--- src/rtl/mul_pkg.sv ---
// Shared types and constants for the RV32M multiply sequencing controller.
//   mul_op_t    : funct3 encodings of the supported multiply operations
//   mul_state_t : controller FSM states
//   mul_cache_t : product cache entry, used when MUL_FUSE_EN is defined
//   sel_word    : picks the architectural result word from a 64-bit product
package mul_pkg;

    localparam int unsigned XLEN           = 32;
    localparam int unsigned PROD_W         = 64;
    localparam int unsigned MUL_CYCLES_MAX = 8;
    localparam int unsigned CNT_W          = $clog2(MUL_CYCLES_MAX);

    typedef enum logic [2:0] {
        MUL_OP_MUL    = 3'b000,
        MUL_OP_MULH   = 3'b001,
        MUL_OP_MULHSU = 3'b010,
        MUL_OP_MULHU  = 3'b011
    } mul_op_t;

    typedef enum logic [1:0] {
        IDLE,
        BUSY,
        DONE
    } mul_state_t;

    typedef struct packed {
        logic [XLEN-1:0]   rs1;
        logic [XLEN-1:0]   rs2;
        logic              s1;
        logic              s2;
        logic [PROD_W-1:0] p;
    } mul_cache_t;

    // MUL returns the low word; every MULH* variant returns the high word.
    function automatic logic [XLEN-1:0] sel_word(input mul_op_t op, input logic [PROD_W-1:0] p);
        return (op == MUL_OP_MUL) ? p[XLEN-1:0] : p[PROD_W-1:XLEN];
    endfunction

endpackage

--- src/rtl/mul_ctrl_if.sv ---
// Request/response handshake bundle between dispatch/writeback and mul_ctrl.
//   req_*  : request channel (valid/ready, funct3, operands, tag)
//   resp_* : response channel (valid/ready, result word, tag)
// Modports: master = dispatch/writeback side, slave = mul_ctrl.
interface mul_ctrl_if
    import mul_pkg::*;
#(
    parameter int unsigned TAG_W = 5
) ();

    logic              req_valid;
    logic              req_ready;
    logic [2:0]        req_funct3;
    logic [XLEN-1:0]   req_rs1;
    logic [XLEN-1:0]   req_rs2;
    logic [TAG_W-1:0]  req_tag;

    logic              resp_valid;
    logic              resp_ready;
    logic [XLEN-1:0]   resp_data;
    logic [TAG_W-1:0]  resp_tag;

    modport master (
        output req_valid, req_funct3, req_rs1, req_rs2, req_tag, resp_ready,
        input  req_ready, resp_valid, resp_data, resp_tag
    );

    modport slave (
        input  req_valid, req_funct3, req_rs1, req_rs2, req_tag, resp_ready,
        output req_ready, resp_valid, resp_data, resp_tag
    );

endinterface

--- src/rtl/mul_sign_fix.sv ---
// Combinational sign handling around the unsigned multiplier tree.
//   op, rs1, rs2        -> mag_a_c, mag_b_c : operand magnitudes fed to the tree
//                       -> s1_c, s2_c       : operand signs for this op
//   prod, neg           -> prod_fix_c       : two's-complement corrected product
//   word_op, word_src   -> word_c           : selected 32-bit result word
module mul_sign_fix
    import mul_pkg::*;
(
    input  mul_op_t            op,
    input  logic [XLEN-1:0]    rs1,
    input  logic [XLEN-1:0]    rs2,
    output logic [XLEN-1:0]    mag_a_c,
    output logic [XLEN-1:0]    mag_b_c,
    output logic               s1_c,
    output logic               s2_c,
    input  logic [PROD_W-1:0]  prod,
    input  logic               neg,
    output logic [PROD_W-1:0]  prod_fix_c,
    input  mul_op_t            word_op,
    input  logic [PROD_W-1:0]  word_src,
    output logic [XLEN-1:0]    word_c
);

    // 0x80000000 negates to itself, which is still the correct unsigned magnitude.
    always_comb begin
        s1_c       = (op == MUL_OP_MULH || op == MUL_OP_MULHSU) ? rs1[XLEN-1] : 1'b0;
        s2_c       = (op == MUL_OP_MULH) ? rs2[XLEN-1] : 1'b0;
        mag_a_c    = s1_c ? (~rs1 + XLEN'(1)) : rs1;
        mag_b_c    = s2_c ? (~rs2 + XLEN'(1)) : rs2;
        prod_fix_c = neg ? (~prod + PROD_W'(1)) : prod;
        word_c     = sel_word(word_op, word_src);
    end

endmodule

--- src/rtl/mul_ctrl.sv ---
// RV32M multiply functional-unit sequencer in front of an external
// combinational 32x32 unsigned tree (treated as a MUL_CYCLES multicycle path).
//   clk, rst      : clock, asynchronous active-high reset
//   flush         : kills any in-flight or held operation
//   bus (slave)   : request/response handshake (mul_ctrl_if)
//   mul_a, mul_b  : registered operand magnitudes to the tree
//   mul_op1sign/2 : tied 0, tree always used unsigned
//   mul_f         : unsigned 64-bit product from the tree
// Optional: define MUL_FUSE_EN for a 1-entry product cache that answers a
// repeated operand pair one cycle after accept.
module mul_ctrl
    import mul_pkg::*;
#(
    parameter int unsigned MUL_CYCLES = 2,
    parameter int unsigned TAG_W      = 5
) (
    input  logic               clk,
    input  logic               rst,
    input  logic               flush,
    mul_ctrl_if.slave          bus,
    output logic [XLEN-1:0]    mul_a,
    output logic [XLEN-1:0]    mul_b,
    output logic               mul_op1sign,
    output logic               mul_op2sign,
    input  logic [PROD_W-1:0]  mul_f
);

    mul_state_t        state;
    mul_state_t        state_d;
    logic [CNT_W-1:0]  cnt;
    logic [CNT_W-1:0]  cnt_d;
    logic              resp_valid_q;
    logic              resp_valid_d;
    logic [XLEN-1:0]   resp_data_q;
    logic [XLEN-1:0]   resp_data_d;
    logic [TAG_W-1:0]  tag_q;
    logic              neg_q;
    mul_op_t           op_q;

    logic              req_ready_c;
    logic              load_c;
    logic              finish_c;
    mul_op_t           req_op_c;
    logic [XLEN-1:0]   mag_a_c;
    logic [XLEN-1:0]   mag_b_c;
    logic              s1_c;
    logic              s2_c;
    logic [PROD_W-1:0] prod_fix_c;
    logic [PROD_W-1:0] word_src_c;
    logic [XLEN-1:0]   word_c;
    logic              hit_c;
    logic              hit_q;
    logic [PROD_W-1:0] cache_p_c;

    assign req_op_c    = mul_op_t'(bus.req_funct3);
    assign req_ready_c = !flush && ((state == IDLE) || (state == DONE && bus.resp_ready));

    assign bus.req_ready  = req_ready_c;
    assign bus.resp_valid = resp_valid_q;
    assign bus.resp_data  = resp_data_q;
    assign bus.resp_tag   = tag_q;
    assign mul_op1sign    = 1'b0;
    assign mul_op2sign    = 1'b0;

    // A cache hit replaces the tree output; the cached product is already sign-corrected.
    assign word_src_c = hit_q ? cache_p_c : prod_fix_c;

    mul_sign_fix u_sign_fix (
        .op         (req_op_c),
        .rs1        (bus.req_rs1),
        .rs2        (bus.req_rs2),
        .mag_a_c    (mag_a_c),
        .mag_b_c    (mag_b_c),
        .s1_c       (s1_c),
        .s2_c       (s2_c),
        .prod       (mul_f),
        .neg        (neg_q),
        .prod_fix_c (prod_fix_c),
        .word_op    (op_q),
        .word_src   (word_src_c),
        .word_c     (word_c)
    );

    // State register.
    always_ff @(posedge clk or posedge rst) begin
        if (rst) begin
            state <= IDLE;
        end else begin
            state <= state_d;
        end
    end

    // Next state, counter and response; flush overrides everything.
    always_comb begin
        state_d      = state;
        cnt_d        = cnt;
        resp_valid_d = resp_valid_q;
        resp_data_d  = resp_data_q;
        load_c       = 1'b0;
        finish_c     = 1'b0;
        if (flush) begin
            state_d      = IDLE;
            cnt_d        = '0;
            resp_valid_d = 1'b0;
        end else begin
            unique case (state)
                IDLE: begin
                    if (bus.req_valid) begin
                        load_c = 1'b1;
                    end
                end
                BUSY: begin
                    if (cnt == '0) begin
                        finish_c     = 1'b1;
                        resp_valid_d = 1'b1;
                        resp_data_d  = word_c;
                        state_d      = DONE;
                    end else begin
                        cnt_d = cnt - CNT_W'(1);
                    end
                end
                DONE: begin
                    if (bus.resp_ready) begin
                        resp_valid_d = 1'b0;
                        state_d      = IDLE;
                        if (bus.req_valid) begin
                            load_c = 1'b1;
                        end
                    end
                end
                default: begin
                    state_d = IDLE;
                end
            endcase
            // A hit only needs the single BUSY cycle that reads the cache.
            if (load_c) begin
                state_d = BUSY;
                cnt_d   = hit_c ? '0 : CNT_W'(MUL_CYCLES - 1);
            end
        end
    end

    // Operand, tag and response registers.
    always_ff @(posedge clk or posedge rst) begin
        if (rst) begin
            cnt          <= '0;
            resp_valid_q <= 1'b0;
            resp_data_q  <= '0;
            tag_q        <= '0;
            mul_a        <= '0;
            mul_b        <= '0;
            neg_q        <= 1'b0;
            op_q         <= MUL_OP_MUL;
        end else begin
            cnt          <= cnt_d;
            resp_valid_q <= resp_valid_d;
            resp_data_q  <= resp_data_d;
            if (load_c) begin
                mul_a <= mag_a_c;
                mul_b <= mag_b_c;
                neg_q <= s1_c ^ s2_c;
                op_q  <= req_op_c;
                tag_q <= bus.req_tag;
            end
        end
    end

`ifdef MUL_FUSE_EN
    mul_cache_t       cache_q;
    logic             cache_vld;
    logic [XLEN-1:0]  rs1_q;
    logic [XLEN-1:0]  rs2_q;
    logic             s1_q;
    logic             s2_q;

    // The low word is sign-independent, so MUL hits regardless of the cached sign pair.
    assign hit_c = cache_vld
                && (bus.req_rs1 == cache_q.rs1)
                && (bus.req_rs2 == cache_q.rs2)
                && (((s1_c == cache_q.s1) && (s2_c == cache_q.s2)) || (req_op_c == MUL_OP_MUL));
    assign cache_p_c = cache_q.p;

    // Product cache, refreshed by every completion that went through the tree.
    always_ff @(posedge clk or posedge rst) begin
        if (rst) begin
            cache_q   <= '0;
            cache_vld <= 1'b0;
            hit_q     <= 1'b0;
            rs1_q     <= '0;
            rs2_q     <= '0;
            s1_q      <= 1'b0;
            s2_q      <= 1'b0;
        end else begin
            if (load_c) begin
                hit_q <= hit_c;
                rs1_q <= bus.req_rs1;
                rs2_q <= bus.req_rs2;
                s1_q  <= s1_c;
                s2_q  <= s2_c;
            end
            if (flush) begin
                cache_vld <= 1'b0;
            end else if (finish_c && !hit_q) begin
                cache_q   <= '{rs1: rs1_q, rs2: rs2_q, s1: s1_q, s2: s2_q, p: prod_fix_c};
                cache_vld <= 1'b1;
            end
        end
    end
`else
    assign hit_c     = 1'b0;
    assign hit_q     = 1'b0;
    assign cache_p_c = '0;
`endif

endmodule

--- src/flat_wrapper.sv ---
// flat-port wrapper written by rule: the top's interface ports become plain ports
module mul_ctrl_flat import mul_pkg::*;
#(
    parameter int unsigned MUL_CYCLES = 2,
    parameter int unsigned TAG_W      = 5
)
  (clk, rst, flush, mul_a, mul_b, mul_op1sign, mul_op2sign, mul_f, bus_req_valid, bus_req_funct3, bus_req_rs1, bus_req_rs2, bus_req_tag, bus_resp_ready, bus_req_ready, bus_resp_valid, bus_resp_data, bus_resp_tag);
  mul_ctrl_if #(.TAG_W(TAG_W)) bus_i ();
  input  logic clk;
  input  logic rst;
  input  logic flush;
  output logic [XLEN-1:0] mul_a;
  output logic [XLEN-1:0] mul_b;
  output logic mul_op1sign;
  output logic mul_op2sign;
  input  logic [PROD_W-1:0] mul_f;
  input wire logic [$bits(bus_i.req_valid)-1:0] bus_req_valid;
  input wire logic [$bits(bus_i.req_funct3)-1:0] bus_req_funct3;
  input wire logic [$bits(bus_i.req_rs1)-1:0] bus_req_rs1;
  input wire logic [$bits(bus_i.req_rs2)-1:0] bus_req_rs2;
  input wire logic [$bits(bus_i.req_tag)-1:0] bus_req_tag;
  input wire logic [$bits(bus_i.resp_ready)-1:0] bus_resp_ready;
  output wire logic [$bits(bus_i.req_ready)-1:0] bus_req_ready;
  output wire logic [$bits(bus_i.resp_valid)-1:0] bus_resp_valid;
  output wire logic [$bits(bus_i.resp_data)-1:0] bus_resp_data;
  output wire logic [$bits(bus_i.resp_tag)-1:0] bus_resp_tag;
  assign bus_i.req_valid = bus_req_valid;
  assign bus_i.req_funct3 = bus_req_funct3;
  assign bus_i.req_rs1 = bus_req_rs1;
  assign bus_i.req_rs2 = bus_req_rs2;
  assign bus_i.req_tag = bus_req_tag;
  assign bus_i.resp_ready = bus_resp_ready;
  assign bus_req_ready = bus_i.req_ready;
  assign bus_resp_valid = bus_i.resp_valid;
  assign bus_resp_data = bus_i.resp_data;
  assign bus_resp_tag = bus_i.resp_tag;
  mul_ctrl #(.MUL_CYCLES(MUL_CYCLES), .TAG_W(TAG_W)) u_core (.clk(clk), .rst(rst), .flush(flush), .bus(bus_i), .mul_a(mul_a), .mul_b(mul_b), .mul_op1sign(mul_op1sign), .mul_op2sign(mul_op2sign), .mul_f(mul_f));
endmodule
--- config.mk ---
export PLATFORM = ihp-sg13g2
export DESIGN_NAME = mul_ctrl_flat
export DESIGN_NICKNAME = d
export VERILOG_FILES = /design/src/rtl/mul_pkg.sv /design/src/rtl/mul_ctrl_if.sv /design/src/rtl/mul_sign_fix.sv /design/src/rtl/mul_ctrl.sv /design/src/flat_wrapper.sv
export SDC_FILE = /design/constraint.sdc
export NUM_CORES = 1
export LEC_CHECK = 0
export BUFFER_PORTS_ARGS = -buffer_cell sg13g2_buf_2
export CAP_MARGIN = 20
export CORE_MARGIN = 20
export CORE_UTILIZATION = 30
export DETAILED_ROUTE_END_ITERATION = 10
export PLACE_DENSITY_LB_ADDON = 0.12
export SLEW_MARGIN = 20
export SYNTH_ARGS = -nofsm -noshare
export SYNTH_HDL_FRONTEND = slang
export SYNTH_SLANG_ARGS = --single-unit
--- constraint.sdc ---
create_clock -name clk -period 6.1 [get_ports clk]
set_clock_uncertainty 0.05 [all_clocks]
set_input_delay 1.22 -clock clk [delete_from_list [all_inputs] [get_ports clk]]
set_output_delay 1.22 -clock clk [all_outputs]
set_load 0.005 [all_outputs]
==> results of run 1 <==
## logic make-up after synthesis
kind of cell    count (synthesis)
mux                            13
compound gates                211
flops                         111
other cells                     1
xor+xnor                      105
simple gates                  380
buf+inv                        91
## per-layer routing
metal / GRT usage, % / wire (um)
Metal5: 0 / 0
Metal4: 0 / 364
Metal2: 18.7 / 19400
Metal3: 13.9 / 18400
## flip-flops by register name, indices dropped and copies added (netlist names)
signal,flops
u_core.bus.resp_data,32
u_core.mul_b,32
u_core.bus.resp_valid,1
u_core.mul_a,32
u_core.op_q,3
u_core.neg_q,1
u_core.state,2
u_core.cnt,3
u_core.bus.resp_tag,5
## worst max-delay path, delay by kind of cell
kind	cells	cell delay (ns)
AND/OR/NAND/NOR	4	1.34
XOR/XNOR	1	0.09
buffers and inverters	1	0.08
AO/OA/AOI/OAI	2	0.32
## metrics by stage
step	instances	power, mW	utilization, %	setup WS [ns]
floorplan	913	1.50	-	2.72
global placement	1165	1.79	36.3	2.95
detailed placement	1165	1.79	36.3	2.90
CTS	1183	2.41	38.0	3.23
global route	1183	2.50	38.0	2.93
finish	1183	2.38	38.0	3.18
## placed cells by master (no fill, tap or decap), drive strengths merged, types with 13 or more instances in the layout
cell / netlist / routed
buf: 64 / 333
nor2: 131 / 131
dfrbpq: 111 / 111
a21oi: 101 / 101
o21ai: 77 / 77
nand2: 63 / 63
xor2: 53 / 53
xnor2: 52 / 52
nor3: 38 / 38
inv: 27 / 28
nor4: 26 / 26
nand3: 25 / 25
a22oi: 19 / 19
nand2b: 17 / 17
or2: 15 / 15
mux2: 13 / 13
## worst max-delay path by stage
stage / slack, ns / startpoint / end / depth (start not counted)
after floorplan: 2.72 / rst / u_core.bus.resp_data[0]$_DFFE_PP0P_ / 1
final: 3.18 / mul_f[0] / u_core.bus.resp_data[16]$_DFFE_PP0P_ / 8
after global placement: 2.95 / mul_f[0] / u_core.bus.resp_data[16]$_DFFE_PP0P_ / 8
after global routing: 2.93 / mul_f[0] / u_core.bus.resp_data[20]$_DFFE_PP0P_ / 8
after detailed placement: 2.90 / mul_f[0] / u_core.bus.resp_data[16]$_DFFE_PP0P_ / 8
after CTS: 3.23 / flush / bus_req_ready / 4
## area by class of cell
cell class / count / area [um^2] / share of cell area, %
inverters: 27 / 147 / 0.903
clock buffers: 17 / 749 / 4.60
tie cells: 2 / 14.5 / 0.0891
multi-input cells: 709 / 7200 / 44.2
clock inverters: 1 / 5.44 / 0.0334
flip-flops and latches: 111 / 5440 / 33.4
repair buffers: 316 / 2730 / 16.8
## power breakdown
part,switching (mW),internal [mW]
logic,0.249,0.236
registers,0.0709,1.21
clock network,0.218,0.393
total,0.539,1.84
==> results by group, run 1 <==
Logic synthesis
  • Most instantiated cells after synthesis: nor2_1, dfrbpq_1, a21oi_1
  • Mux share of post-synthesis cell area: 1.78%
  • FF+latch count, synth: 111
  • Count leader, synth: nor2_1
  • Syn Area/Cell: 14.5 um^2
  • Xor-xnor portion of the synthesized cell area: 11.5%
  • Synth Cell Area: 13300 um^2
  • Ys flop type: dfrbpq_1
  • Compound-Gate Fraction of Synth Area: 15.2%
  • Simple-gate area share of the yosys netlist: 25.8%
  • Largest family of logic cells by synthesized area: simple AND/OR/NAND/NOR gates
  • Synth top area share: 41.0%
  • Syn Inst Count: 912
  • Syn. warnings: 1
  • Register area share after synthesis: 41.0%
  • Synth area leader: dfrbpq_1
  • Post-synth cell types: 34
  • Largest cells by area after synthesis: dfrbpq_1, nor2_1, a21oi_1

Floorplanning
  • Io pins: 246
  • Die width: 250 um
  • DIE AREA: 62600 um^2
  • Core Region: 42800 um^2
  • Die height: 250 um
  • Core Rows: 54
  • Tapcell Cnt: 0
  • Initial Util: 31.0%

Detailed routing
  • Final wirelength: 38200 um
  • Via count: 7081
  • Detailed-router iteration count before antenna repair: 4
  • Routed len/inst: 32.3 um
  • Routed Antenna Nets: 0
  • Vias per inst: 5.99
  • Residual DRC: 0
  • Initial drt markers: 310

Worst setup path
  • WS Path Type: in -> reg
  • Worst Reg2Reg Path Length in Cells: 7
  • Crit Path Max Fanout: 7
  • CP endpoint kind: flip-flop
  • Startpoint types: input pin
  • Worst-path cell chain: buf_2, nor4_2, nand4_1, nor3_2, nand2_2, o21ai_1, xnor2_1, a221oi_1
  • R2r setup slk: 4.18 ns
  • Slowest CP cell: nand4_1
  • Worst flop-to-flop path endpoint: u_core.bus.resp_data[18]$_DFFE_PP0P_
  • Critical Path Max Stage Delay: 0.47 ns
  • WP data required: 6.21 ns
  • FF-to-FF Start: u_core.state[0]$_DFFE_PP0P_
  • Crit path DAT: 3.04 ns

Clock network
  • Clock latency on the worst-skew pair: 0.30 ns
  • Clock sink total: 111
  • Clock-pin slew on the worst setup and hold paths: 0.03 ns
  • Root buffer cell: buf_8
  • CTS tree: built
  • CTS HTree Levels: 4
  • Setup bufs post-CTS: 0
  • TritonCTS Buffers: 17
  • CTS max path bufs: 2
  • Post_cts resized: 0
  • Hold_buf cts: 0

Cells and area
  • Ratio of cells with drive above 1 in the final layout: 23.3%
  • Fillers: 2818
  • Final nets: 1325
  • Layout area overhead: 22.8%
  • Ant diodes: 0
  • Fin area: 16300 um^2

Place
  • Post-DP HPWL: 31600 um
  • Placed Area: 15500 um^2
  • IO buf count: 243
  • GP Congestion: 0.565

STA
  • Setup TNS: 0 ns
  • Max-fanout violation count: 1
  • Hold_ws: 0.239 ns
  • Tcrit/Tclk final: 47.9%
  • Upper clock frequency limit: 342 MHz
  • Final min period: 2.92 ns
  • Final hold violation count: 0
  • Worst slew margin: 75.5%
  • Slew Viols, Final: 0
  • Actual slew at the worst max-slew pin: 0.614 ns
  • Final Setup Violations: 0
  • Unrepaired setup endpoints after global routing: false

Run
  • MaxCap Viol Count: 0

Min path
  • Hold Path End: u_core.bus.resp_data[22]$_DFFE_PP0P_
  • Hold/Removal Path Class: reg -> reg
  • Hold path cells: 2
  • HP Start: u_core.bus.resp_data[22]$_DFFE_PP0P_

Pwr
  • Leak Pwr: 1730 nW
  • Pwr/cell area: 146 nW/um^2
  • Max VDD drop: 0.00383 V

Global route
  • GR Overflow Total: 0
  • GRT Overall Usage: 8.06%
  • Initial antenna violation count: 0
  • First-pass GRT wire length: 56100 um
  • Largest net degree at the start of global routing: 17
  • Vias in the first global route: 7770

Run status
  • Status: finished, violations left
  • Failing checks: max-fanout violations
Note: power is estimated with default switching activity, not from simulation.
==> inputs of run 2 (changes only) <==
==> constraint.sdc (replaced) <==
create_clock -name clk -period 2.6 [get_ports clk]
set_clock_uncertainty 0.05 [all_clocks]
set_input_delay 0.52 -clock clk [delete_from_list [all_inputs] [get_ports clk]]
set_output_delay 0.52 -clock clk [all_outputs]
set_load 0.005 [all_outputs]
==> results by group, run 2 (same netlist as run 1, synthesis figures left out) <==
STA
  • Final Setup Violations: 0
  • Worst slew margin: 77.1%
  • Setup TNS: 0 ns
  • Max-fanout violation count: 1
  • Unrepaired setup endpoints after global routing: false
  • Actual slew at the worst max-slew pin: 0.575 ns
  • Final setup margin: 0.638 ns
  • Hold_ws: 0.239 ns
  • Upper clock frequency limit: 510 MHz
  • Slew Viols, Final: 0
  • Tcrit/Tclk final: 75.5%
  • Final min period: 1.96 ns
  • Final hold violation count: 0

Clock network
  • Clock sink total: 111
  • Hold_buf cts: 0
  • CTS tree: built
  • Clock-pin slew on the worst setup and hold paths: 0.03 ns
  • TritonCTS Buffers: 17
  • Post_cts resized: 0
  • CTS HTree Levels: 4
  • Clock latency on the worst-skew pair: 0.30 ns
  • Root buffer cell: buf_8
  • Setup bufs post-CTS: 0
  • CTS max path bufs: 2

Run status
  • Status: finished, violations left
  • Failing checks: max-fanout violations

Global route
  • Largest net degree at the start of global routing: 17
  • GRT Overall Usage: 8.01%
  • Vias in the first global route: 7714
  • GR Overflow Total: 0
  • Initial antenna violation count: 0
  • First-pass GRT wire length: 56000 um

Worst setup path
  • Crit Path Max Fanout: 7
  • Startpoint types: input pin
  • WS Path Type: in -> reg
  • Critical Path Max Stage Delay: 0.26 ns
  • Crit path top cell by count: nand4_1
  • Crit path DAT: 2.07 ns
  • Slowest CP cell: nor3_2
  • Worst-path cell chain: buf_2, nor4_2, nand4_1, buf_1, nor3_2, nand4_1, o21ai_1, xor2_1, a221oi_1
  • WP data required: 2.71 ns
  • CP endpoint kind: flip-flop

Floorplanning
  • Initial Util: 31.0%
  • Die height: 250 um
  • Core Region: 42800 um^2
  • Die width: 250 um
  • Core Rows: 54
  • DIE AREA: 62600 um^2
  • Tapcell Cnt: 0
  • Io pins: 246

Place
  • GP Congestion: 0.564
  • Post-DP HPWL: 31900 um
  • Post-Place Worst Slack: 0.359 ns
  • IO buf count: 243
  • Dpl cells: 1178

Cells and area
  • Ant diodes: 0
  • Final nets: 1338
  • Fillers: 2797
  • Layout area overhead: 23.7%
  • Commonest non-fill, non-tap cell in the layout: buf_2
  • Most frequent cells in the layout: buf_2, nor2_1, dfrbpq_1, a21oi_1, buf_1
  • Ratio of cells with drive above 1 in the final layout: 23.7%
  • Finished Layout Cells: 1196

Pwr
  • Total power: 5.61 mW
  • Pwr/cell area: 342 nW/um^2
  • Sw Ratio: 22.8%
  • Leak Pwr: 1730 nW
  • Max VDD drop: 0.00850 V
  • Psw: 1.28 mW
  • Clock network power share: 25.8%
  • Part of the power in registers: 53.8%
  • Int Pwr: 4.33 mW
  • Gate power share: 20.4%

Detailed routing
  • Residual DRC: 0
  • Vias per inst: 5.99
  • Initial drt markers: 263
  • Routed Antenna Nets: 0
  • Routed len/inst: 32.2 um
  • Via count: 7165
  • Detailed-router iteration count before antenna repair: 4
  • Final wirelength: 38600 um

Min path
  • Hold/Removal Path Class: reg -> reg

Run
  • MaxCap Viol Count: 0
-- run 2: changes by cell type in the layout (fill, tap and decap cells not counted) --
cell,previous run,this run
buf_2,243,248
buf_1,73,80
buf_8,1,2
inv_1,28,27
inv_2,0,1
-- run 2: layout make-up --
cell class | count | area (um^2) | share of cell area (%)
Multi-Input combinational cell | 709 | 7200 | 43.9
Sequential cell | 111 | 5440 | 33.1
Timing Repair Buffer | 329 | 2850 | 17.4
Clock buffer | 17 | 749 | 4.57
Inverter | 27 | 149 | 0.907
Tie cell | 2 | 14.5 | 0.0885
Clock inverter | 1 | 5.44 | 0.0332
-- run 2: worst max-delay path: cells and delay by family --
kind / cells / cell delay (ns)
AOI/OAI and AO/OA: 2 / 0.31
xor gates and xnor gates: 1 / 0.09
and+or+nand+nor: 4 / 0.88
buffers and inverters: 2 / 0.27
-- run 2: path summary, 6_finish.rpt --
kind | slack (ns) | to | start | cells past startpoint
worst min-delay path | 0.24 | u_core.bus.resp_data[22]$_DFFE_PP0P_ | u_core.bus.resp_data[22]$_DFFE_PP0P_ | 2
worst max-delay path | 0.64 | u_core.bus.resp_data[14]$_DFFE_PP0P_ | mul_f[0] | 9
worst min register to register | 0.24 | u_core.bus.resp_data[22]$_DFFE_PP0P_ | u_core.bus.resp_data[22]$_DFFE_PP0P_ | 2
max in group asynchronous | 1.44 | u_core.bus.resp_data[18]$_DFFE_PP0P_ | rst | 4
worst max register to register | 0.86 | u_core.bus.resp_data[31]$_DFFE_PP0P_ | u_core.state[1]$_DFFE_PP0P_ | 8
min in group asynchronous | 0.47 | u_core.mul_a[26]$_DFFE_PP0P_ | rst | 2
-- run 2: metal layers --
metal,GRT usage [%],routed length (um),vias up
Metal1,-,-,3784
Metal2,18.1,19200,3301
Metal3,14.2,18900,77
Metal4,0.0839,426,3
Metal5,0,58,-
-- run 2: power by group through the flow --
stage | combinational, mW | sequential, mW | clock, mW
after floorplan | 0.521 | 3.00 | 0
after global placement | 1.16 | 3.05 | 0
after detailed placement | 1.16 | 3.04 | 0
after CTS | 1.17 | 3.03 | 1.48
after global routing | 1.28 | 3.06 | 1.55
final | 1.14 | 3.02 | 1.45
-- run 2: metrics by stage --
stage	utilization, %	area [um^2]
after detailed placement	36.6	15700
after global placement	36.6	15700
after floorplan	-	13300
final	38.3	16400
after CTS	38.3	16400
after global routing	38.3	16400
==> inputs of run 3 (changes only) <==
==> constraint.sdc (replaced) <==
create_clock -name clk -period 1.76 [get_ports clk]
set_clock_uncertainty 0.05 [all_clocks]
set_input_delay 0.352 -clock clk [delete_from_list [all_inputs] [get_ports clk]]
set_output_delay 0.352 -clock clk [all_outputs]
set_load 0.005 [all_outputs]
==> results by group, run 3 (same netlist as run 1, synthesis figures left out) <==
Run status
  • Status: finished, violations left
  • Failing checks: max-fanout violations

Cells and area
  • Area of the multi-input gates: 7210 um^2
  • Most frequent cells in the layout: buf_2, buf_1, nor2_1, dfrbpq_1, a21oi_1
  • Commonest non-fill, non-tap cell in the layout: buf_2
  • Layout area overhead: 30.5%
  • Ant diodes: 0
  • Final nets: 1441
  • FF/Latch Area: 5440 um^2
  • Ratio of cells with drive above 1 in the final layout: 24.2%
  • Fillers: 2792

Global route
  • Largest net degree at the start of global routing: 17
  • Vias in the first global route: 8030
  • First-pass GRT wire length: 57200 um
  • Initial antenna violation count: 0
  • GR Overflow Total: 0
  • GRT Overall Usage: 8.16%

Detailed routing
  • Residual DRC: 0
  • Via count: 7485
  • Detailed-router iteration count before antenna repair: 4
  • Routed length on Metal4: 559 um
  • Final wirelength: 38600 um
  • Metal3 WL post-DR: 18600 um
  • Routed length on Metal2: 19400 um
  • Initial drt markers: 298
  • Routed len/inst: 29.7 um
  • Vias per inst: 5.76
  • Routed Antenna Nets: 0

Pwr
  • Psw: 1.89 mW
  • Gate power share: 20.8%
  • Max VDD drop: 0.00890 V
  • Part of the power in registers: 53.6%
  • Clock network power share: 25.6%
  • Leak Pwr: 1670 nW
  • Pwr/cell area: 481 nW/um^2
  • Sw Ratio: 22.7%
  • Total power: 8.32 mW
  • Int Pwr: 6.43 mW

Clock network
  • Post_cts resized: 0
  • TritonCTS Buffers: 17
  • Hold_buf cts: 0
  • Clock latency on the worst-skew pair: 0.30 ns
  • CTS tree: built
  • CTS max path bufs: 2
  • Setup bufs post-CTS: 0
  • Clock-pin slew on the worst setup and hold paths: 0.03 ns
  • CTS HTree Levels: 4
  • Root buffer cell: buf_8
  • Clock sink total: 111

STA
  • Final min period: 1.62 ns
  • Tcrit/Tclk final: 92.0%
  • Final hold violation count: 0
  • Actual slew at the worst max-slew pin: 0.272 ns
  • Slew Viols, Final: 0
  • Worst slew margin: 89.2%
  • Max-fanout violation count: 1
  • Upper clock frequency limit: 618 MHz
  • Unrepaired setup endpoints after global routing: false
  • Hold_ws: 0.186 ns
  • Final Setup Violations: 0

Worst setup path
  • Startpoint types: input pin
  • Critical Path Max Stage Delay: 0.24 ns
  • Crit path DAT: 1.75 ns
  • WS Path Type: in -> reg
  • FF-to-FF Start: u_core.state[1]$_DFFE_PP0P_
  • WP data required: 1.89 ns
  • Worst flop-to-flop path endpoint: u_core.bus.resp_data[25]$_DFFE_PP0P_
  • CP endpoint kind: flip-flop
  • Worst-path cell chain: buf_2, nor4_2, nand4_1, buf_2, buf_1, nor4_2, nand3_1, o21ai_1, xor2_1, o21ai_1
  • Slowest CP cell: nor4_2
  • R2r setup slk: 0.25 ns
  • Crit Path Max Fanout: 6
  • Worst Reg2Reg Path Length in Cells: 7

Floorplanning
  • Core Region: 42800 um^2
  • Die height: 250 um
  • Initial Util: 31.0%
  • DIE AREA: 62600 um^2
  • Die width: 250 um
  • Tapcell Cnt: 0
  • Core Rows: 54
  • Io pins: 246

Min path
  • Hold/Removal Path Class: in -> reg
  • Hold path cells: 2
  • HP Start: flush
  • Hold Path End: u_core.cnt[0]$_DFFE_PP0P_

Place
  • GP Congestion: 0.563
  • IO buf count: 243
  • Post-DP HPWL: 32400 um

Run
  • MaxCap Viol Count: 0
[run 3: power groups by stage]
stage / Combinational, mW / Clock (mW) / Sequential, mW
finish: 1.73 / 2.13 / 4.46
CTS: 1.77 / 2.19 / 4.47
global placement: 1.75 / 0 / 4.51
floorplan: 0.770 / 0 / 4.43
detailed placement: 1.77 / 0 / 4.49
global route: 1.95 / 2.27 / 4.52
[run 3: stage by stage]
| stage | instance area, um^2 | std cells | setup TNS (ns) | setup slack (ns) | utilization [%] |
|---|---|---|---|---|---|
| 2_1_floorplan | 13300 | 913 | 0 | 0.0604 | - |
| 3_3_place_gp | 16500 | 1279 | -3.98 | -0.283 | 38.6 |
| 3_5_place_dp | 16500 | 1281 | -3.77 | -0.253 | 38.6 |
| 4_1_cts | 17300 | 1299 | 0 | 0.0843 | 40.4 |
| 5_1_grt | 17300 | 1299 | 0 | 0.00969 | 40.4 |
| 6_report | 17300 | 1299 | 0 | 0.141 | 40.4 |
[run 3: final cells by class]
cell class,count,area share (%)
clock buffers,17,4.33
clock inverters,1,0.0314
inverters,27,0.859
multi-input cells,709,41.6
flip-flops and latches,111,31.4
tie cells,2,0.0838
repair buffers,432,21.7
[run 3: worst max-delay path: cells and delay by family]
family | cells | cell delay, ns
AND/OR/NAND/NOR | 4 | 0.76
buffers and inverters | 3 | 0.32
AO/OA/AOI/OAI | 2 | 0.19
XOR/XNOR | 1 | 0.13
[run 3: worst max-delay path by stage]
stage	from	to	slack, ns	cells after the start
floorplan	mul_f[0]	u_core.bus.resp_data[14]$_DFFE_PP0P_	0.06	8
global placement	mul_f[0]	u_core.bus.resp_data[2]$_DFFE_PP0P_	-0.28	10
detailed placement	mul_f[0]	u_core.bus.resp_data[2]$_DFFE_PP0P_	-0.25	10
CTS	mul_f[0]	u_core.bus.resp_data[2]$_DFFE_PP0P_	0.08	10
global route	mul_f[1]	u_core.bus.resp_data[0]$_DFFE_PP0P_	0.01	10
finish	mul_f[0]	u_core.bus.resp_data[2]$_DFFE_PP0P_	0.14	10
[run 3: metal layers]
layer,vias to the layer above,track usage [%],part of all wire (%)
Metal4,0,0,1.4
Metal5,-,0,0
Metal3,74,14.2,48
Metal2,3412,18.8,50
Metal1,3999,-,-
